<file path="config.mk">
export PLATFORM = ihp-sg13g2
export DESIGN_NAME = ram_btn_writer
export DESIGN_NICKNAME = d
export VERILOG_FILES = /design/src/rtl/ram_btn_writer.sv
export SDC_FILE = /design/constraint.sdc
export NUM_CORES = 1
export LEC_CHECK = 0
export ABC_AREA = 1
export BUFFER_PORTS_ARGS = -buffer_cell sg13g2_buf_2
export CAP_MARGIN = 20
export CORE_MARGIN = 20
export CORE_UTILIZATION = 45
export CTS_CLUSTER_SIZE = 5
export DETAILED_ROUTE_END_ITERATION = 10
export GPL_TIMING_DRIVEN = 0
export PLACE_DENSITY = 0.69
export SYNTH_ARGS = -nofsm -noshare
export SYNTH_HDL_FRONTEND = slang
export SYNTH_SLANG_ARGS = --single-unit
</file>
<file path="constraint.sdc">
create_clock -name clk -period 2 [get_ports clk]
set_input_delay 0.2 -clock clk [delete_from_list [all_inputs] [get_ports clk]]
set_output_delay 0.2 -clock clk [all_outputs]
set_load 0.005 [all_outputs]
</file>
<file path="src/rtl/ram_btn_writer.sv">
// Button-driven RAM writer: three buttons edit a data word and an address, and a
// commit writes the word to the data RAM, reads it back and checks it.
module ram_btn_writer #(
    parameter int AW = 16,
    parameter int DW = 32,
    parameter int RD_LAT = 2,
    parameter logic [AW-1:0] INIT_ADDR = '0
) (
    input  logic          clk,
    input  logic          rst,
    input  logic [2:0]    btn,
    input  logic [DW-1:0] q,
    output logic [AW-1:0] address,
    output logic [DW-1:0] data,
    output logic          wren,
    output logic          busy,
    output logic          err,
    output logic [15:0]   wr_count
);

    localparam int CW = (RD_LAT > 1) ? $clog2(RD_LAT) : 1;
    localparam logic [CW-1:0] WAIT_LAST = CW'(RD_LAT - 1);

    typedef enum logic [2:0] {
        IDLE,
        WRITE,
        WAIT,
        CHECK,
        ERR
    } state_t;

    state_t        state;
    logic [2:0]    sync1;
    logic [2:0]    sync2;
    logic [2:0]    sync3;
    logic [2:0]    btn_edge;
    logic [CW-1:0] wait_cnt;

    // Synchronizer stages reset high so a button held through reset never looks
    // like a fresh press; the edge is registered once more before the FSM uses it.
    always_ff @(posedge clk) begin
        if (rst) begin
            sync1    <= 3'b111;
            sync2    <= 3'b111;
            sync3    <= 3'b111;
            btn_edge <= 3'b000;
            state    <= IDLE;
            address  <= INIT_ADDR;
            data     <= '0;
            wren     <= 1'b0;
            busy     <= 1'b0;
            err      <= 1'b0;
            wr_count <= 16'd0;
            wait_cnt <= '0;
        end else begin
            sync1    <= btn;
            sync2    <= sync1;
            sync3    <= sync2;
            btn_edge <= sync2 & ~sync3;

            case (state)
                IDLE: begin
                    // Commit wins over address step, which wins over data step.
                    if (btn_edge[1]) begin
                        state <= WRITE;
                        wren  <= 1'b1;
                        busy  <= 1'b1;
                    end else if (btn_edge[2]) begin
                        address <= address + AW'(1);
                    end else if (btn_edge[0]) begin
                        data <= data + DW'(1);
                    end
                end
                WRITE: begin
                    wren     <= 1'b0;
                    wait_cnt <= '0;
                    state    <= WAIT;
                end
                WAIT: begin
                    if (wait_cnt == WAIT_LAST) begin
                        state <= CHECK;
                    end else begin
                        wait_cnt <= wait_cnt + CW'(1);
                    end
                end
                CHECK: begin
                    busy <= 1'b0;
                    if (q == data) begin
                        wr_count <= wr_count + 16'd1;
                        address  <= address + AW'(1);
                        state    <= IDLE;
                    end else begin
                        err   <= 1'b1;
                        state <= ERR;
                    end
                end
                ERR: begin
                    wren <= 1'b0;
                    busy <= 1'b0;
                end
                default: begin
                    state <= IDLE;
                    wren  <= 1'b0;
                    busy  <= 1'b0;
                end
            endcase
        end
    end

endmodule

</file>
<file path="ihp-sg13g2_excerpts/config.mk">
# From ihp-sg13g2/config.mk (excerpt)
# The design's config.mk overrides what is set with ?=.
export DONT_USE_CELLS += \
sg13g2_lgcp_1 \
sg13g2_sighold \
sg13g2_slgcp_1 \
sg13g2_dfrbp_2
export CORE_MARGIN ?= 17.5
export PLACE_DENSITY ?= 0.65
export MIN_ROUTING_LAYER    ?= Metal2
export MAX_ROUTING_LAYER    ?= Metal5
</file>
<file path="ihp-sg13g2_excerpts/tech.lef">
# From ihp-sg13g2/lef/sg13g2_tech.lef (excerpt)
LAYER Metal2
  TYPE ROUTING ;
  DIRECTION VERTICAL ;
  PITCH 0.48 ;
  WIDTH 0.20 ;
END Metal2
LAYER Metal3
  TYPE ROUTING ;
  DIRECTION HORIZONTAL ;
  PITCH 0.42 ;
  WIDTH 0.20 ;
END Metal3
LAYER Metal4
  TYPE ROUTING ;
  DIRECTION VERTICAL ;
  PITCH 0.48 ;
  WIDTH 0.20 ;
END Metal4
LAYER Metal5
  TYPE ROUTING ;
  DIRECTION HORIZONTAL ;
  PITCH 0.42 ;
  WIDTH 0.20 ;
END Metal5
# From ihp-sg13g2/lef/sg13g2_stdcell.lef (excerpt)
SITE CoreSite
  CLASS CORE ;
  SIZE 0.48 BY 3.78 ;
END CoreSite
</file>
<file path="ihp-sg13g2_excerpts/setRC.tcl">
# From ihp-sg13g2/setRC.tcl (excerpt)
# kohm/um and pF/um, for estimates until the routed wires are extracted.
set_layer_rc -layer Metal2 -resistance 2.53519E-03 -capacitance 1.69121E-04
set_layer_rc -layer Metal3 -resistance 1.54329E-03 -capacitance 1.82832E-04
set_layer_rc -layer Metal4 -resistance 6.31424E-04 -capacitance 1.66454E-04
set_layer_rc -layer Metal5 -resistance 6.84051E-04 -capacitance 8.57431E-05
set_wire_rc -signal -resistance 2.07259E-03 -capacitance 1.73072E-04
set_wire_rc -clock -resistance 2.48603E-03 -capacitance 1.44812E-04
</file>
<file path="ihp-sg13g2_excerpts/cells.lib">
/* Parts of the Liberty data used for synthesis and timing (excerpt, values as in the source).
   Cells: for some kinds of gate, the type with the most instances after synthesis of run 1. It also
   covers part of the worst setup path after synthesis of run 1. Some of that path's arcs have their
   delay table, with only the index points near the path's slews and loads. Other cells, attributes
   and tables are omitted. */
/* ihp-sg13g2/lib/sg13g2_stdcell_typ_1p20V_25C.lib */
library (sg13g2_stdcell_typ_1p20V_25C) {
  delay_model : table_lookup;
  capacitive_load_unit (1,pf);
  leakage_power_unit : "1pW";
  time_unit : "1ns";
  voltage_unit : "1V";
  nom_temperature : 25;
  nom_voltage : 1.2;
  operating_conditions (sg13g2_stdcell_typ_1p20V_25C) {
    process : 1;
    temperature : 25;
    voltage : 1.2;
  }
  lu_table_template (TIMING_DELAY_7x7ds1) {
    variable_1 : input_net_transition;
    variable_2 : total_output_net_capacitance;
  }
  cell (sg13g2_dfrbpq_1) {
    area : 48.9888;
    cell_leakage_power : 510.516;
    pin (Q) {
      direction : "output";
      function : "IQ";
      timing () {
        related_pin : "CLK";
        timing_sense : non_unate;
        timing_type : rising_edge;
        cell_fall (TIMING_DELAY_7x7ds1) {
          index_1 ("0.0186, 0.0966");
          index_2 ("0.001, 0.0234");
          values ( \
            "0.154285, 0.209118", \
            "0.191894, 0.246853" \
          );
        }
      }
    }
    pin (CLK) {
      direction : "input";
      capacitance : 0.00276968;
      rise_capacitance : 0.00296935;
      fall_capacitance : 0.00253673;
    }
    pin (D) {
      direction : "input";
      capacitance : 0.00141962;
      rise_capacitance : 0.00140953;
      fall_capacitance : 0.00142972;
    }
    pin (RESET_B) {
      direction : "input";
      capacitance : 0.00508666;
      rise_capacitance : 0.00509659;
      fall_capacitance : 0.00507838;
    }
    ff (IQ,IQN) {
      clear : "RESET_B'";
      clocked_on : "CLK";
      next_state : "D";
    }
  }
  cell (sg13g2_inv_1) {
    area : 5.4432;
    cell_leakage_power : 63.0032;
    pin (Y) {
      direction : "output";
      function : "!(A)";
    }
    pin (A) {
      direction : "input";
      capacitance : 0.00286745;
      rise_capacitance : 0.0029192;
      fall_capacitance : 0.00281571;
    }
  }
  cell (sg13g2_nand2_1) {
    area : 7.2576;
    cell_leakage_power : 81.2456;
    pin (Y) {
      direction : "output";
      function : "!(A*B)";
    }
    pin (A) {
      direction : "input";
      capacitance : 0.00288593;
      rise_capacitance : 0.00292764;
      fall_capacitance : 0.00284422;
    }
    pin (B) {
      direction : "input";
      capacitance : 0.00297812;
      rise_capacitance : 0.00309603;
      fall_capacitance : 0.0028602;
    }
  }
  cell (sg13g2_nand2_2) {
    area : 10.8864;
    pin (Y) {
      direction : "output";
      function : "!(A*B)";
      timing () {
        related_pin : "A";
        timing_sense : negative_unate;
        timing_type : combinational;
        cell_fall (TIMING_DELAY_7x7ds1) {
          index_1 ("0.0966, 0.174");
          index_2 ("0.001, 0.0468");
          values ( \
            "0.0486642, 0.169885", \
            "0.0604594, 0.205843" \
          );
        }
      }
    }
    pin (A) {
      direction : "input";
      capacitance : 0.00559162;
      rise_capacitance : 0.00568422;
      fall_capacitance : 0.00549903;
    }
    pin (B) {
      direction : "input";
      capacitance : 0.00571313;
      rise_capacitance : 0.00595231;
      fall_capacitance : 0.00547395;
    }
  }
  cell (sg13g2_nand3_1) {
    area : 9.072;
    pin (Y) {
      direction : "output";
      function : "!(A*B*C)";
      timing () {
        related_pin : "B";
        timing_sense : negative_unate;
        timing_type : combinational;
        cell_fall (TIMING_DELAY_7x7ds1) {
          index_1 ("0.0966, 0.174, 0.3294");
          index_2 ("0.001, 0.0234");
          values ( \
            "0.0793009, 0.223065", \
            "0.0964369, 0.254611", \
            "0.119542, 0.308527" \
          );
        }
      }
    }
    pin (A) {
      direction : "input";
      capacitance : 0.00287977;
      rise_capacitance : 0.00291574;
      fall_capacitance : 0.0028438;
    }
    pin (B) {
      direction : "input";
      capacitance : 0.00300949;
      rise_capacitance : 0.00311491;
      fall_capacitance : 0.00290407;
    }
    pin (C) {
      direction : "input";
      capacitance : 0.00297917;
      rise_capacitance : 0.00310025;
      fall_capacitance : 0.00285809;
    }
  }
  cell (sg13g2_nand4_1) {
    area : 10.8864;
    pin (Y) {
      direction : "output";
      function : "!(A*B*C*D)";
      timing () {
        related_pin : "A";
        timing_sense : negative_unate;
        timing_type : combinational;
        cell_fall (TIMING_DELAY_7x7ds1) {
          index_1 ("0.0186, 0.0966, 0.174");
          index_2 ("0.001, 0.0234, 0.039");
          values ( \
            "0.0571422, 0.23621, 0.358715", \
            "0.0832838, 0.269501, 0.392465", \
            "0.101703, 0.302745, 0.426483" \
          );
        }
      }
    }
    pin (A) {
      direction : "input";
      capacitance : 0.00287103;
      rise_capacitance : 0.00290247;
      fall_capacitance : 0.00283958;
    }
    pin (B) {
      direction : "input";
      capacitance : 0.00301034;
      rise_capacitance : 0.00310698;
      fall_capacitance : 0.00291369;
    }
    pin (C) {
      direction : "input";
      capacitance : 0.00302907;
      rise_capacitance : 0.00313842;
      fall_capacitance : 0.00291972;
    }
    pin (D) {
      direction : "input";
      capacitance : 0.00299934;
      rise_capacitance : 0.00312127;
      fall_capacitance : 0.00287742;
    }
  }
  cell (sg13g2_nor2_1) {
    area : 7.2576;
    cell_leakage_power : 82.9235;
    pin (Y) {
      direction : "output";
      function : "!(A+B)";
    }
    pin (A) {
      direction : "input";
      capacitance : 0.00304068;
      rise_capacitance : 0.00301218;
      fall_capacitance : 0.00306918;
    }
    pin (B) {
      direction : "input";
      capacitance : 0.00291906;
      rise_capacitance : 0.00299277;
      fall_capacitance : 0.00284534;
    }
  }
  cell (sg13g2_nor2_2) {
    area : 10.8864;
    pin (Y) {
      direction : "output";
      function : "!(A+B)";
      timing () {
        related_pin : "A";
        timing_sense : negative_unate;
        timing_type : combinational;
        cell_rise (TIMING_DELAY_7x7ds1) {
          index_1 ("0.0186, 0.0966, 0.174, 0.3294");
          index_2 ("0.001, 0.0234");
          values ( \
            "0.0393946, 0.106203", \
            "0.0627281, 0.136898", \
            "0.0745904, 0.16073", \
            "0.0886413, 0.198483" \
          );
        }
      }
    }
    pin (A) {
      direction : "input";
      capacitance : 0.00580332;
      rise_capacitance : 0.0057576;
      fall_capacitance : 0.00584904;
    }
    pin (B) {
      direction : "input";
      capacitance : 0.00560432;
      rise_capacitance : 0.00575112;
      fall_capacitance : 0.00545751;
    }
  }
  cell (sg13g2_nor3_2) {
    area : 16.3296;
    pin (Y) {
      direction : "output";
      function : "!(A+B+C)";
      timing () {
        related_pin : "C";
        timing_sense : negative_unate;
        timing_type : combinational;
        cell_rise (TIMING_DELAY_7x7ds1) {
          index_1 ("0.0186, 0.0966, 0.174, 0.3294");
          index_2 ("0.001, 0.0468");
          values ( \
            "0.0462979, 0.253526", \
            "0.0695274, 0.282839", \
            "0.0837911, 0.313448", \
            "0.103388, 0.372808" \
          );
        }
      }
    }
    pin (A) {
      direction : "input";
      capacitance : 0.00575969;
      rise_capacitance : 0.00569391;
      fall_capacitance : 0.00582547;
    }
    pin (B) {
      direction : "input";
      capacitance : 0.0057518;
      rise_capacitance : 0.00575015;
      fall_capacitance : 0.00575344;
    }
    pin (C) {
      direction : "input";
      capacitance : 0.00557185;
      rise_capacitance : 0.00574315;
      fall_capacitance : 0.00540054;
    }
  }
  cell (sg13g2_xnor2_1) {
    area : 14.5152;
    cell_leakage_power : 194.767;
    pin (Y) {
      direction : "output";
      function : "!(A^B)";
    }
    pin (A) {
      direction : "input";
      capacitance : 0.00562179;
      rise_capacitance : 0.00565498;
      fall_capacitance : 0.0055886;
    }
    pin (B) {
      direction : "input";
      capacitance : 0.00508831;
      rise_capacitance : 0.00510961;
      fall_capacitance : 0.00506701;
    }
  }
}
</file>
== Yosys cells after proc, flatten, opt, wreduce, memory -nomap -nowiden ==
Index checks and enable logic that the tools add are counted.

* Flip-flop bits (word level): 83
* Word-level logic and storage cells: 59
* Output and inout bits: 67
* Input bits: 37

* Eq/ne operators: 10
* Reduce and logical (&&, ||, !) cells: 12
* Multiplexer cells: 13
* $add $sub $neg: 4
* Bitwise logic cells: 8

{| class="wikitable"
|+ Operators with widths
! kind !! number
|-
| $mux W16 || 3
|-
| $add A16 B1 Y16 const B || 2
|-
| $add A32 B1 Y32 const B || 1
|-
| $eq A32 B32 Y1 || 1
|-
| $pmux W16 S2 || 1
|-
| $pmux W3 S5 || 1
|-
| $ne A2 B2 Y1 const B || 5
|-
| $mux W3 || 3
|-
| $reduce_and A2 Y1 || 4
|-
| $reduce_and A4 Y1 || 2
|-
| $eq A3 B2 Y1 const B || 2
|-
| $not A1 Y1 || 6
|-
| $pmux W1 S2 || 3
|-
| $reduce_bool A2 Y1 || 2
|-
| $reduce_or A2 Y1 || 2
|-
| $and A3 B3 Y3 || 1
|-
| $eq A3 B1 Y1 const B || 1
|-
| $eq A3 B3 Y1 const B || 1
|-
| $logic_not A3 Y1 || 1
|-
| $not A3 Y3 || 1
|-
| $reduce_and A3 Y1 || 1
|-
| $mux W1 || 2
|-
| $add A1 B1 Y1 const B || 1
|}

== Logic depth before layout (Yosys ltp) ==
Gate-level depths: netlist of run 1.

* Word-level depth: 4
* Gate-level depth with buffers: 19
* Gate-level depth less buffers: 19

== Worst setup path before layout of run 1 ==
No wires, ideal clock.

* Path kind: register to register
* From: register state[0]
* To: register data[25]
* Path buffers: 0
* Required time: 1.881 ns
* Clock period less this slack: 1.749 ns
* Library setup time: 0.119 ns
* Data arrival time: 1.630 ns
* Slack: 0.251 ns
* Cell stages (with the launch flop): 13
* Cell sequence: dfrbpq_1 > nor2_2 > nand3_1 > nor2_2 > nand4_1 > nor3_2 > nand4_1 > nor3_2 > nand4_1 > nor3_2 > nand2_2 > nand2b_2 > nor2b_2

* Cells in the longest elaborated chain, start to end: 2

{| class="wikitable"
|+ RTL lines
! what !! RTL line !! source
|-
| start, declared || 32 || <nowiki>state_t state;</nowiki>
|-
| start signal, assigned || 47 || <nowiki>state <= IDLE;</nowiki>
|-
| start signal, assigned || 65 || <nowiki>state <= WRITE;</nowiki>
|-
| start signal, assigned || 77 || <nowiki>state <= WAIT;</nowiki>
|-
| $logic_not A3 Y1 || 61 || <nowiki>case (state)</nowiki>
|-
| $reduce_and A4 Y1 (no line) || -- ||
|-
| end signal, assigned || 71 || <nowiki>data <= data + DW'(1);</nowiki>
|-
| end, declared || 14 || <nowiki>output logic [DW-1:0] data,</nowiki>
|}

No other way between the ends.
A chain may end at the register's enable or synchronous reset.

== Worst setup path after layout of run 1 ==
* From: register state[1]
* To: register data[25]

Same word-level chain as after synthesis.

== The excerpt's cells in the synthesized netlist of run 1 ==
{| class="wikitable"
|+ Instances and area
! cell type !! number !! total area (µm²)
|-
| dfrbpq_1 || 83 || 4066.1
|-
| nand2_1 || 79 || 573.4
|-
| nor2_1 || 54 || 391.9
|-
| inv_1 || 48 || 261.3
|-
| xnor2_1 || 42 || 609.6
|-
| nand4_1 || 17 || 185.1
|-
| nand3_1 || 9 || 81.6
|-
| nor3_2 || 3 || 49.0
|-
| nor2_2 || 3 || 32.7
|-
| nand2_2 || 1 || 10.9
|-
| types not in the excerpt (16) || 138 || 1310.0
|-
| all cells || 477 || 7571.5
|}

== Worst setup path after synthesis of run 1, arc by arc ==
No wires, ideal clock.

* Path kind: register to register
* Launch clock arrival: 0.0000 ns

{| class="wikitable"
|+ Arcs
! cell type !! arc !! edge in and out !! input slew (ns) !! output load (pF) !! arc delay (ns) !! arrival at the output (ns)
|-
| dfrbpq_1 || CLK -> Q || rise -> fall || 0.0000 || 0.0139 || 0.1769 || 0.1769
|-
| nor2_2 || A -> Y || fall -> rise || 0.0515 || 0.0206 || 0.1104 || 0.2873
|-
| nand3_1 || B -> Y || rise -> fall || 0.1052 || 0.0143 || 0.1672 || 0.4545
|-
| nor2_2 || A -> Y || fall -> rise || 0.1444 || 0.0114 || 0.1080 || 0.5626
|-
| nand4_1 || A -> Y || rise -> fall || 0.0769 || 0.0054 || 0.1129 || 0.6755
|-
| nor3_2 || C -> Y || fall -> rise || 0.1039 || 0.0118 || 0.1217 || 0.7972
|-
| nand4_1 || A -> Y || rise -> fall || 0.1204 || 0.0111 || 0.1746 || 0.9718
|-
| nor3_2 || C -> Y || fall -> rise || 0.1658 || 0.0118 || 0.1362 || 1.1080
|-
| nand4_1 || A -> Y || rise -> fall || 0.1288 || 0.0111 || 0.1774 || 1.2853
|-
| nor3_2 || C -> Y || fall -> rise || 0.1670 || 0.0146 || 0.1503 || 1.4356
|-
| nand2_2 || A -> Y || rise -> fall || 0.1447 || 0.0084 || 0.0779 || 1.5135
|-
| nand2b_2 || B -> Y || fall -> rise || 0.0582 || 0.0027 || 0.0325 || 1.5460
|-
| nor2b_2 || B_N -> Y || rise -> rise || 0.0262 || 0.0014 || 0.0835 || 1.6295
|}

* Data arrival time: 1.6295 ns
* Required time: 1.8808 ns
* Slack: 0.2512 ns

==> impl_metrics.env, run 1 <==
export IMPL_die_h_um=169.7
export IMPL_ant_nets=0
export IMPL_ioPinCount=104
export IMPL_ys_ff_latch=83
export IMPL_area_growth_pct=33.84
export IMPL_synth_top_area_cell="dfrbpq_1"
export IMPL_crit_fanout=6
export IMPL_cts_tree="built"
export IMPL_holdWs_ns=0.02924
export IMPL_nets=769
export IMPL_synth_common_cells="dfrbpq_1 (83), nand2_1 (79), nor2_1 (54)"
export IMPL_rsz0062_at_grt="yes"
export IMPL_p_total_mw=3.468
export IMPL_worst_slew_pin_slew_ns=0.2169
export IMPL_p_sw_share_pct=15.37
export IMPL_setup_tns_ns=0
export IMPL_drt_iter0_drc=175
export IMPL_final_area_um2=10130
export IMPL_hold_viol_final=0
export IMPL_clock_fmax_mhz=508.5
export IMPL_cp_required_ns=2.21
export IMPL_p_switching_mw=0.5330
export IMPL_p_clk_share_pct=30.8
export IMPL_antenna_found_initial=0
export IMPL_period_minus_slack_ns=1.966
export IMPL_grt_first_pass_wirelength_um=23780
export IMPL_grt_overflow=0
export IMPL_cp_slowest_cell="dfrbpq_2"
export IMPL_drive_gt1_share_pct=23.55
export IMPL_place_area_um2=9179
export IMPL_dieArea_um2=28800
export IMPL_synthCells=477
export IMPL_grt_pass1_vias=3619
export IMPL_clock_latency_ns=0.33
export IMPL_clkTransAtPathRegs_ns=0.03
export IMPL_fin_skew_ns=0.003546
export IMPL_grtUsageTotal_pct=7.425
export IMPL_cp_end_kind="register"
export IMPL_wirelength_um=15750
export IMPL_synth_seq_area_share_pct=53.70
export IMPL_cts_sinks=83
export IMPL_p_comb_share_pct=4.1
export IMPL_core_um2=16110
export IMPL_fin_crit_sh_pct=98.32
export IMPL_p_int_mw=2.935
export IMPL_syn_avg_cell_area_um2=15.87
export IMPL_fin_util_pct=62.92
export IMPL_htreeDepth=4
export IMPL_portBuffers=102
export IMPL_place_gp_congestion=0.5459
export IMPL_synthDistinctLibCells=26
export IMPL_hp_class="in -> reg"
export IMPL_setup_worst_path_class="reg -> reg"
export IMPL_cts_buffers=17
export IMPL_drc_errors=0
export IMPL_synthFlopType="dfrbpq_1"
export IMPL_root_buffer="buf_4"
export IMPL_ys_warnings_count=1
export IMPL_final_max_slew_violation_count=0
export IMPL_outcome="complete, but fails checks"
export IMPL_powerDensity_nw_per_um2=342.2
export IMPL_die_x_um=169.7
export IMPL_tap_cells=0
export IMPL_grt_max_degree=17
export IMPL_via_per_inst=4.942
export IMPL_max_stage_delay_ns=0.20
export IMPL_drt_pass1_iter_count=4
export IMPL_insertedDiodeCount=0
export IMPL_synth_most_common_cell="dfrbpq_1"
export IMPL_routedWlPerCell_um=21.19
export IMPL_slew_headroom_pct=91.35
export IMPL_start_util_pct=47.01
export IMPL_seqPwrFrac_pct=65.1
export IMPL_p_leak_nw=418.0
export IMPL_vdd_drop_max_mv=3.472
export IMPL_netlist_top_cells_area="dfrbpq_1 (54%), xnor2_1 (8.1%), nand2_1 (7.6%), nor3_1 (5.6%), nor2_1 (5.2%)"
export IMPL_crit_arrival_ns=2.18
export IMPL_cts_buffer_depth=2
export IMPL_yosys_area_top_type_share_pct=53.70
export IMPL_cap_violations=0
export IMPL_startpoint_type="register"
export IMPL_drv_fanout=1
export IMPL_critical_path_cell_chain="nor2_2 > nand3_1 > nor2_2 > nand4_1 > nor3_2 > nand4_1 > nor3_2 > nand4_1 > nor3_2 > nand2_2 > nand2b_2 > nor2b_2"
export IMPL_routed_via_count=3672
export IMPL_synth_area_um2=7571
export IMPL_setup_viol=0
export IMPL_num_rows=33
export IMPL_dp_hpwl_um=12350
export IMPL_final_fill_count=866
export IMPL_violations="max-fanout violations"
-- registers in the layout, summed over array words and instances (netlist names) --
register / count
address: 16
btn_edge: 3
busy: 1
data: 32
err: 1
state: 3
sync1: 3
sync2: 3
sync3: 3
wait_cnt: 1
wr_count: 16
wren: 1
-- cell families (layout without fill, tap and decap cells) --
logic type / Yosys count / count (layout) / synth area share, %
buffers and inverters: 62 / 246 / 4.865
DFF: 83 / 83 / 53.70
other: 1 / 83 / 0.09585
and+or+nand+nor: 248 / 248 / 27.85
xor gates and xnor gates: 49 / 49 / 9.394
AOI/OAI and AO/OA: 34 / 34 / 4.097
-- metal layers --
layer,GRT usage (%),wire length [um],vias up
Metal2,19.53,8768,1578
Metal4,0.09597,313,0
Metal1,-,-,2048
Metal3,11.11,6664,46
Metal5,0,0,-
-- through the flow --
step | cells | setup WS (ns)
global placement | 661 | -0.2772
finish | 743 | 0.03355
global route | 743 | -0.1112
floorplan | 559 | 0.2512
CTS | 708 | 0.003030
detailed placement | 673 | -0.2148
-- layout make-up --
cell class	instances	area (um^2)	share of cell area, %
timing repair buffer	155	1335	13.18
tie	83	602.4	5.945
sequential	83	4095	40.41
clock inverter	13	70.76	0.6983
buffer	13	112.5	1.110
inverter	48	263.1	2.596
clock buffer	17	391.9	3.868
multi-input combinational	331	3262	32.19
-- cells in the final DEF, fill, tap and decap left out, drive strengths merged --
cell,n
a22oi,1
xnor2,42
and3,2
xor2,7
nand3b,4
nand2,80
buf,183
nor2b,14
nor4,5
and2,2
nand3,9
a21oi,28
nor3,50
dfrbpq,83
nor2,57
dlygate4sd3,2
inv,61
o21ai,5
tiehi,83
nand4,17
nand2b,8
-- power groups by stage --
stage / Combinational [mW] / Sequential (mW) / Clock, mW
after floorplan: 0.0764 / 2.28 / 0
after global placement: 0.118 / 2.28 / 0
after detailed placement: 0.125 / 2.28 / 0
after CTS: 0.126 / 2.26 / 1.09
after global routing: 0.159 / 2.26 / 1.16
final: 0.143 / 2.26 / 1.07
-- worst max-delay path: cells and delay by family, from the launching register on --
kind / cells / cell delay (ns)
flops: 1 / 0.20
simple gates: 12 / 1.62
-- final timing paths --
| kind | startpoint | endpoint | slack (ns) | depth (start not counted) |
|---|---|---|---|---|
| setup / recovery | state[1] | data[25] | 0.03 | 12 |
| hold / removal | btn[0] | sync1[0] | 0.03 | 2 |
| setup reg to reg | state[1] | data[25] | 0.03 | 12 |
| hold reg to reg | sync3[1] | btn_edge[1] | 0.24 | 1 |
-- timing repair --
action                                 in CTS  in global routing
resized for setup                          10                 37
pin swaps                                   5                 25
endpoints found under the hold margin       0                  2
gates cloned                                0                  0
setup buffers                               5                 34
setup endpoints to repair                  12                 20
hold buffers                                0                  2
Power figures use the tool's default switching activity.
==> run 2: changes to the inputs <==
--- a/config.mk
+++ b/config.mk
@@ -8,12 +8,11 @@
 export ABC_AREA = 1
 export BUFFER_PORTS_ARGS = -buffer_cell sg13g2_buf_2
 export CAP_MARGIN = 20
-export CORE_MARGIN = 20
-export CORE_UTILIZATION = 45
+export CORE_UTILIZATION = 55
 export CTS_CLUSTER_SIZE = 5
 export DETAILED_ROUTE_END_ITERATION = 10
 export GPL_TIMING_DRIVEN = 0
-export PLACE_DENSITY = 0.69
+export PLACE_DENSITY = 0.82
 export SYNTH_ARGS = -nofsm -noshare
 export SYNTH_HDL_FRONTEND = slang
 export SYNTH_SLANG_ARGS = --single-unit
==> run 2 against run 1 <==
The run still ends with max-fanout violations unresolved. Setup slack got worse by 0.0084 ns. Count of clock-buffer cells in the layout did not move. First-iteration DRC count rose by 11%. Flip-flop and latch count did not move. Clock power barely moved.
==> impl_metrics.env, run 2 (same netlist as run 1, synthesis figures left out) <==
export IMPL_die_h_um=152.3
export IMPL_grt_overflow=0
export IMPL_grt_pass1_vias=3763
export IMPL_rsz0062_at_grt="yes"
export IMPL_max_stage_delay_ns=0.20
export IMPL_crit_fanout=5
export IMPL_grt_first_pass_wirelength_um=24690
export IMPL_start_util_pct=57.24
export IMPL_insertedDiodeCount=0
export IMPL_cts_sinks=83
export IMPL_routed_via_count=3983
export IMPL_num_rows=30
export IMPL_via_per_inst=5.227
export IMPL_core_um2=13230
export IMPL_slew_headroom_pct=90.39
export IMPL_critical_path_cell_chain="nor2_2 > nand3_1 > buf_1 > nor2_2 > nand4_1 > nor3_2 > nand4_1 > buf_1 > nor3_2 > nand4_1 > buf_2 > nor3_2 > nand2_2 > nand2b_2 > nor2b_2"
export IMPL_reg2reg_slack_ns=0.03
export IMPL_reg_top3="data: 32 flops, address: 16 flops, wr_count: 16 flops"
export IMPL_cts_tree="built"
export IMPL_setup_worst_path_class="reg -> reg"
export IMPL_setup_viol=0
export IMPL_dp_hpwl_um=12350
export IMPL_clock_latency_ns=0.34
export IMPL_holdWs_ns=0.02692
export IMPL_cap_violations=0
export IMPL_layout_commonest_cell="buf_2"
export IMPL_fin_crit_sh_pct=98.74
export IMPL_crit_arrival_ns=2.19
export IMPL_final_fill_count=564
export IMPL_routedWlPerCell_um=21.93
export IMPL_worst_slew_pin_slew_ns=0.2411
export IMPL_wirelength_um=16710
export IMPL_ioPinCount=104
export IMPL_p_total_mw=3.488
export IMPL_layout_common_cells="buf_2 (108), tiehi (83), buf_1 (76)"
export IMPL_grt_max_degree=17
export IMPL_powerDensity_nw_per_um2=338.5
export IMPL_ant_nets=0
export IMPL_startpoint_type="register"
export IMPL_cp_end_kind="register"
export IMPL_antenna_found_initial=0
export IMPL_tap_cells=0
export IMPL_largest_reg_flops=32
export IMPL_cts_buffer_depth=2
export IMPL_worstReg2RegStart="state[1]"
export IMPL_p_leak_nw=243.0
export IMPL_period_minus_slack_ns=1.975
export IMPL_clkTransAtPathRegs_ns=0.04
export IMPL_die_x_um=152.3
export IMPL_hold_depth=2
export IMPL_setup_tns_ns=0
export IMPL_area_growth_pct=36.07
export IMPL_dieArea_um2=23200
export IMPL_portBuffers=102
export IMPL_startpoint="state[1]"
export IMPL_worstRegToRegCells=15
export IMPL_root_buffer="buf_4"
export IMPL_hp_class="in -> reg"
export IMPL_drt_pass1_iter_count=6
export IMPL_grtUsageTotal_pct=9.394
export IMPL_min_from="btn[1]"
export IMPL_vdd_drop_max_mv=3.498
export IMPL_cp_required_ns=2.22
export IMPL_htreeDepth=4
export IMPL_worstHoldEndpoint="sync1[1]"
export IMPL_fin_skew_ns=0.009131
export IMPL_drive_gt1_share_pct=24.15
export IMPL_drc_errors=0
export IMPL_nets=788
export IMPL_drv_fanout=1
export IMPL_place_gp_congestion=0.5503
export IMPL_largest_register="data"
export IMPL_clock_fmax_mhz=506.4
export IMPL_cts_buffers=17
export IMPL_cp_slowest_cell="dfrbpq_2"
export IMPL_final_max_slew_violation_count=0
export IMPL_drt_iter0_drc=195
export IMPL_worst_r2r_endpoint="data[25]"
export IMPL_violations="max-fanout violations"
export IMPL_outcome="complete, but fails checks"
export IMPL_hold_viol_final=0
## run 2: cell types whose count changed in the layout (fill, tap and decap cells not counted), sizes merged
cell | previous run | this run
buf | 183 | 202
## run 2: how the worst max path moves through the flow
stage | endpoint | slack (ns) | depth (start not counted)
CTS | data[17] | -0.01 | 18
detailed placement | address[6] | -0.25 | 12
global route | data[25] | -0.13 | 15
floorplan | data[25] | 0.25 | 12
global placement | address[6] | -0.22 | 12
finish | data[25] | 0.03 | 15
## run 2: routing by layer
metal / GRT usage, % / share of wire [%] / wire length (um) / up-vias
Metal4: 0.3717 / 5.0 / 841 / 0
Metal2: 26.00 / 57 / 9446 / 1756
Metal3: 12.89 / 38 / 6421 / 144
Metal5: 0 / 0 / 0 / -
Metal1: - / - / - / 2083
## run 2: critical path: cells and delay by family (launching register included)
family / cells / cell delay, ns
buffers and inverters: 3 / 0.33
flip-flops: 1 / 0.20
AND/OR/NAND/NOR: 12 / 1.32
## run 2: final cells by class
cell class	count	area, um^2	area share, %
Clock inverter	13	70.76	0.6869
Tie cell	83	602.4	5.847
Inverter	48	266.7	2.589
Sequential cell	83	4093	39.73
Clock buffer	17	391.9	3.804
Multi-Input combinational cell	331	3290	31.93
Buffer	13	97.98	0.9510
Timing Repair Buffer	174	1490	14.46
## run 2: where the power goes
| part | total (mW) | switching (mW) | internal, mW |
|---|---|---|---|
| Combinational | 0.162 | 0.0926 | 0.0692 |
| Sequential | 2.26 | 0.00804 | 2.25 |
| Clock | 1.07 | 0.444 | 0.622 |
## run 2: timing repair
action,CTS,global route
setup endpoints to repair,13,31
gates resized for setup,8,46
hold buffers,0,2
hold endpoints to repair,0,2
setup buffers,31,35
pin swaps,8,23
## run 2: per-stage QoR
| stage | instances | instance area, um^2 | setup WS (ns) | util (%) |
|---|---|---|---|---|
| 2_1_floorplan | 559 | 8167 | 0.2512 | - |
| 3_3_place_gp | 661 | 9092 | -0.2183 | 68.74 |
| 3_5_place_dp | 673 | 9179 | -0.2453 | 69.40 |
| 4_1_cts | 734 | 9907 | -0.01108 | 74.90 |
| 5_1_grt | 762 | 10300 | -0.1299 | 77.89 |
| 6_report | 762 | 10300 | 0.02519 | 77.89 |
==> run 3: changes to the inputs <==
--- a/config.mk
+++ b/config.mk
@@ -8,11 +8,12 @@
 export ABC_AREA = 1
 export BUFFER_PORTS_ARGS = -buffer_cell sg13g2_buf_2
 export CAP_MARGIN = 20
-export CORE_UTILIZATION = 55
+export CORE_UTILIZATION = 57
+export CTS_BUF_LIST = sg13g2_buf_2
 export CTS_CLUSTER_SIZE = 5
 export DETAILED_ROUTE_END_ITERATION = 10
 export GPL_TIMING_DRIVEN = 0
-export PLACE_DENSITY = 0.82
+export PLACE_DENSITY = 0.85
 export SYNTH_ARGS = -nofsm -noshare
 export SYNTH_HDL_FRONTEND = slang
 export SYNTH_SLANG_ARGS = --single-unit
==> constraint.sdc (replaced) <==
create_clock -name clk -period 2.4 [get_ports clk]
set_input_delay 0.24 -clock clk [delete_from_list [all_inputs] [get_ports clk]]
set_output_delay 0.24 -clock clk [all_outputs]
set_load 0.005 [all_outputs]
==> run 3 against run 2 <==
The run still ends with max-fanout violations unresolved. Die area fell by 2.7%. Count of clock-buffer cells in the layout unchanged. Setup slack better by 0.26 ns. Routed wire length shrank 8.9%. First-iteration DRC count is 27% lower. Cell area shrank 7.9%. Largest cell class unchanged.
==> impl_metrics.env, run 3 (same netlist as run 1, synthesis figures left out) <==
export IMPL_final_fill_count=626
export IMPL_wirelength_um=15220
export IMPL_drt_iter0_drc=142
export IMPL_cts_sinks=83
export IMPL_ioPinCount=104
export IMPL_cts_tree="built"
export IMPL_worstRegToRegCells=14
export IMPL_final_setup_worst_slack_ns=0.2896
export IMPL_dieArea_um2=22580
export IMPL_largest_reg_flops=32
export IMPL_place_area_um2=9179
export IMPL_cap_violations=0
export IMPL_num_rows=30
export IMPL_final_area_um2=9489
export IMPL_p_clk_share_pct=18.8
export IMPL_via_per_inst=5.168
export IMPL_tap_cells=0
export IMPL_insertedDiodeCount=0
export IMPL_startpoint_type="register"
export IMPL_layout_commonest_cell="buf_2"
export IMPL_p_total_mw=2.429
export IMPL_portBuffers=102
export IMPL_seqPwrFrac_pct=76.7
export IMPL_rsz0062_at_grt="no"
export IMPL_htreeDepth=4
export IMPL_hold_viol_final=0
export IMPL_route_metal4_wl_um=520
export IMPL_antenna_found_initial=0
export IMPL_layout_common_cells="buf_2 (123), dfrbpq_1 (83), tiehi (83)"
export IMPL_fin_util_pct=72.94
export IMPL_reg_top3="data: 32 flops, address: 16 flops, wr_count: 16 flops"
export IMPL_hold_depth=2
export IMPL_grt_first_pass_wirelength_um=24110
export IMPL_crit_arrival_ns=2.32
export IMPL_holdWs_ns=0.08500
export IMPL_drc_errors=0
export IMPL_setup_viol=0
export IMPL_cts_buffer_depth=2
export IMPL_p_int_mw=2.055
export IMPL_drive_gt1_share_pct=19.35
export IMPL_die_h_um=150.3
export IMPL_p_sw_share_pct=15.40
export IMPL_cts_buffers=17
export IMPL_grtUsageTotal_pct=9.473
export IMPL_fin_crit_sh_pct=87.93
export IMPL_area_growth_pct=25.33
export IMPL_cp_required_ns=2.61
export IMPL_drv_fanout=1
export IMPL_start_util_pct=58.20
export IMPL_crit_fanout=6
export IMPL_largest_register="data"
export IMPL_grt_pass1_vias=3719
export IMPL_cp_end_kind="register"
export IMPL_clkTransAtPathRegs_ns=0.07
export IMPL_dr_wl_metal3_um=6075
export IMPL_p_leak_nw=261.8
export IMPL_setup_worst_path_class="reg -> reg"
export IMPL_routed_via_count=3659
export IMPL_dp_slack_ns=0.1027
export IMPL_powerDensity_nw_per_um2=256.0
export IMPL_period_minus_slack_ns=2.110
export IMPL_wl_metal2_um=8619
export IMPL_clock_latency_ns=0.32
export IMPL_slew_headroom_pct=91.82
export IMPL_final_cells=708
export IMPL_grt_max_degree=17
export IMPL_nets=734
export IMPL_worst_slew_pin_slew_ns=0.2050
export IMPL_core_um2=13010
export IMPL_drt_pass1_iter_count=4
export IMPL_ant_nets=0
export IMPL_place_gp_congestion=0.5558
export IMPL_hp_class="in -> reg"
export IMPL_p_comb_share_pct=4.5
export IMPL_vdd_drop_max_mv=7.365
export IMPL_outcome="complete, but fails checks"
export IMPL_grt_overflow=0
export IMPL_routedWlPerCell_um=21.49
export IMPL_violations="max-fanout violations"
export IMPL_clock_fmax_mhz=473.8
export IMPL_fin_skew_ns=0.009740
export IMPL_root_buffer="buf_2"
export IMPL_die_x_um=150.3
export IMPL_final_max_slew_violation_count=0
export IMPL_dp_hpwl_um=12410
export IMPL_setup_tns_ns=0
export IMPL_place_inst=673
export IMPL_p_switching_mw=0.3740
run 3: power by group through the flow:
stage,logic (mW),registers (mW),clock network (mW)
after floorplan,0.0637,1.90,0
after global placement,0.0970,1.90,0
after detailed placement,0.105,1.90,0
after CTS,0.106,1.86,0.474
after global routing,0.122,1.86,0.529
final,0.110,1.86,0.457
run 3: layer usage:
layer	vias to the layer above	GRT usage, %	part of all wire, %
Metal1	1971	-	-
Metal4	0	0.3069	3.4
Metal5	-	0	0
Metal3	84	13.27	40
Metal2	1604	25.80	57
run 3: worst paths after layout:
check                 to     start  slack, ns
max             data[25]  state[2]       0.29
min             sync1[2]    btn[2]       0.09
max reg2reg     data[25]  state[2]       0.29
min reg2reg  btn_edge[1]  sync3[1]       0.24
run 3: cell type report:
cell class / instances / area [um^2] / area share (%)
sequential: 83 / 4066 / 42.85
multi-input combinational: 331 / 3170 / 33.40
timing repair buffer: 119 / 1058 / 11.15
tie: 83 / 602.4 / 6.348
inverter: 48 / 261.3 / 2.753
clock buffer: 17 / 154.2 / 1.625
buffer: 14 / 107.1 / 1.128
clock inverter: 13 / 70.76 / 0.7457
run 3: worst max-delay path, stage by stage, from the launching register on:
cell and delay (ns):
dfrbpq_1 0.24, nor2_2 0.12, nand3_1 0.10, buf_4 0.10, nor2_2 0.10, nand4_1 0.15, nor3_2 0.16, nand4_1 0.14
buf_2 0.11, nor3_2 0.13, nand4_1 0.24, nor3_2 0.18, nand3_1 0.13, nand2_1 0.06, nor2b_2 0.03
run 3: repair_timing:
item                       CTS  global route
setup buffers                0             5
hold endpoints to repair     0             0
hold buffers                 0             0
setup endpoints to repair    0             6
resized for setup            0             4
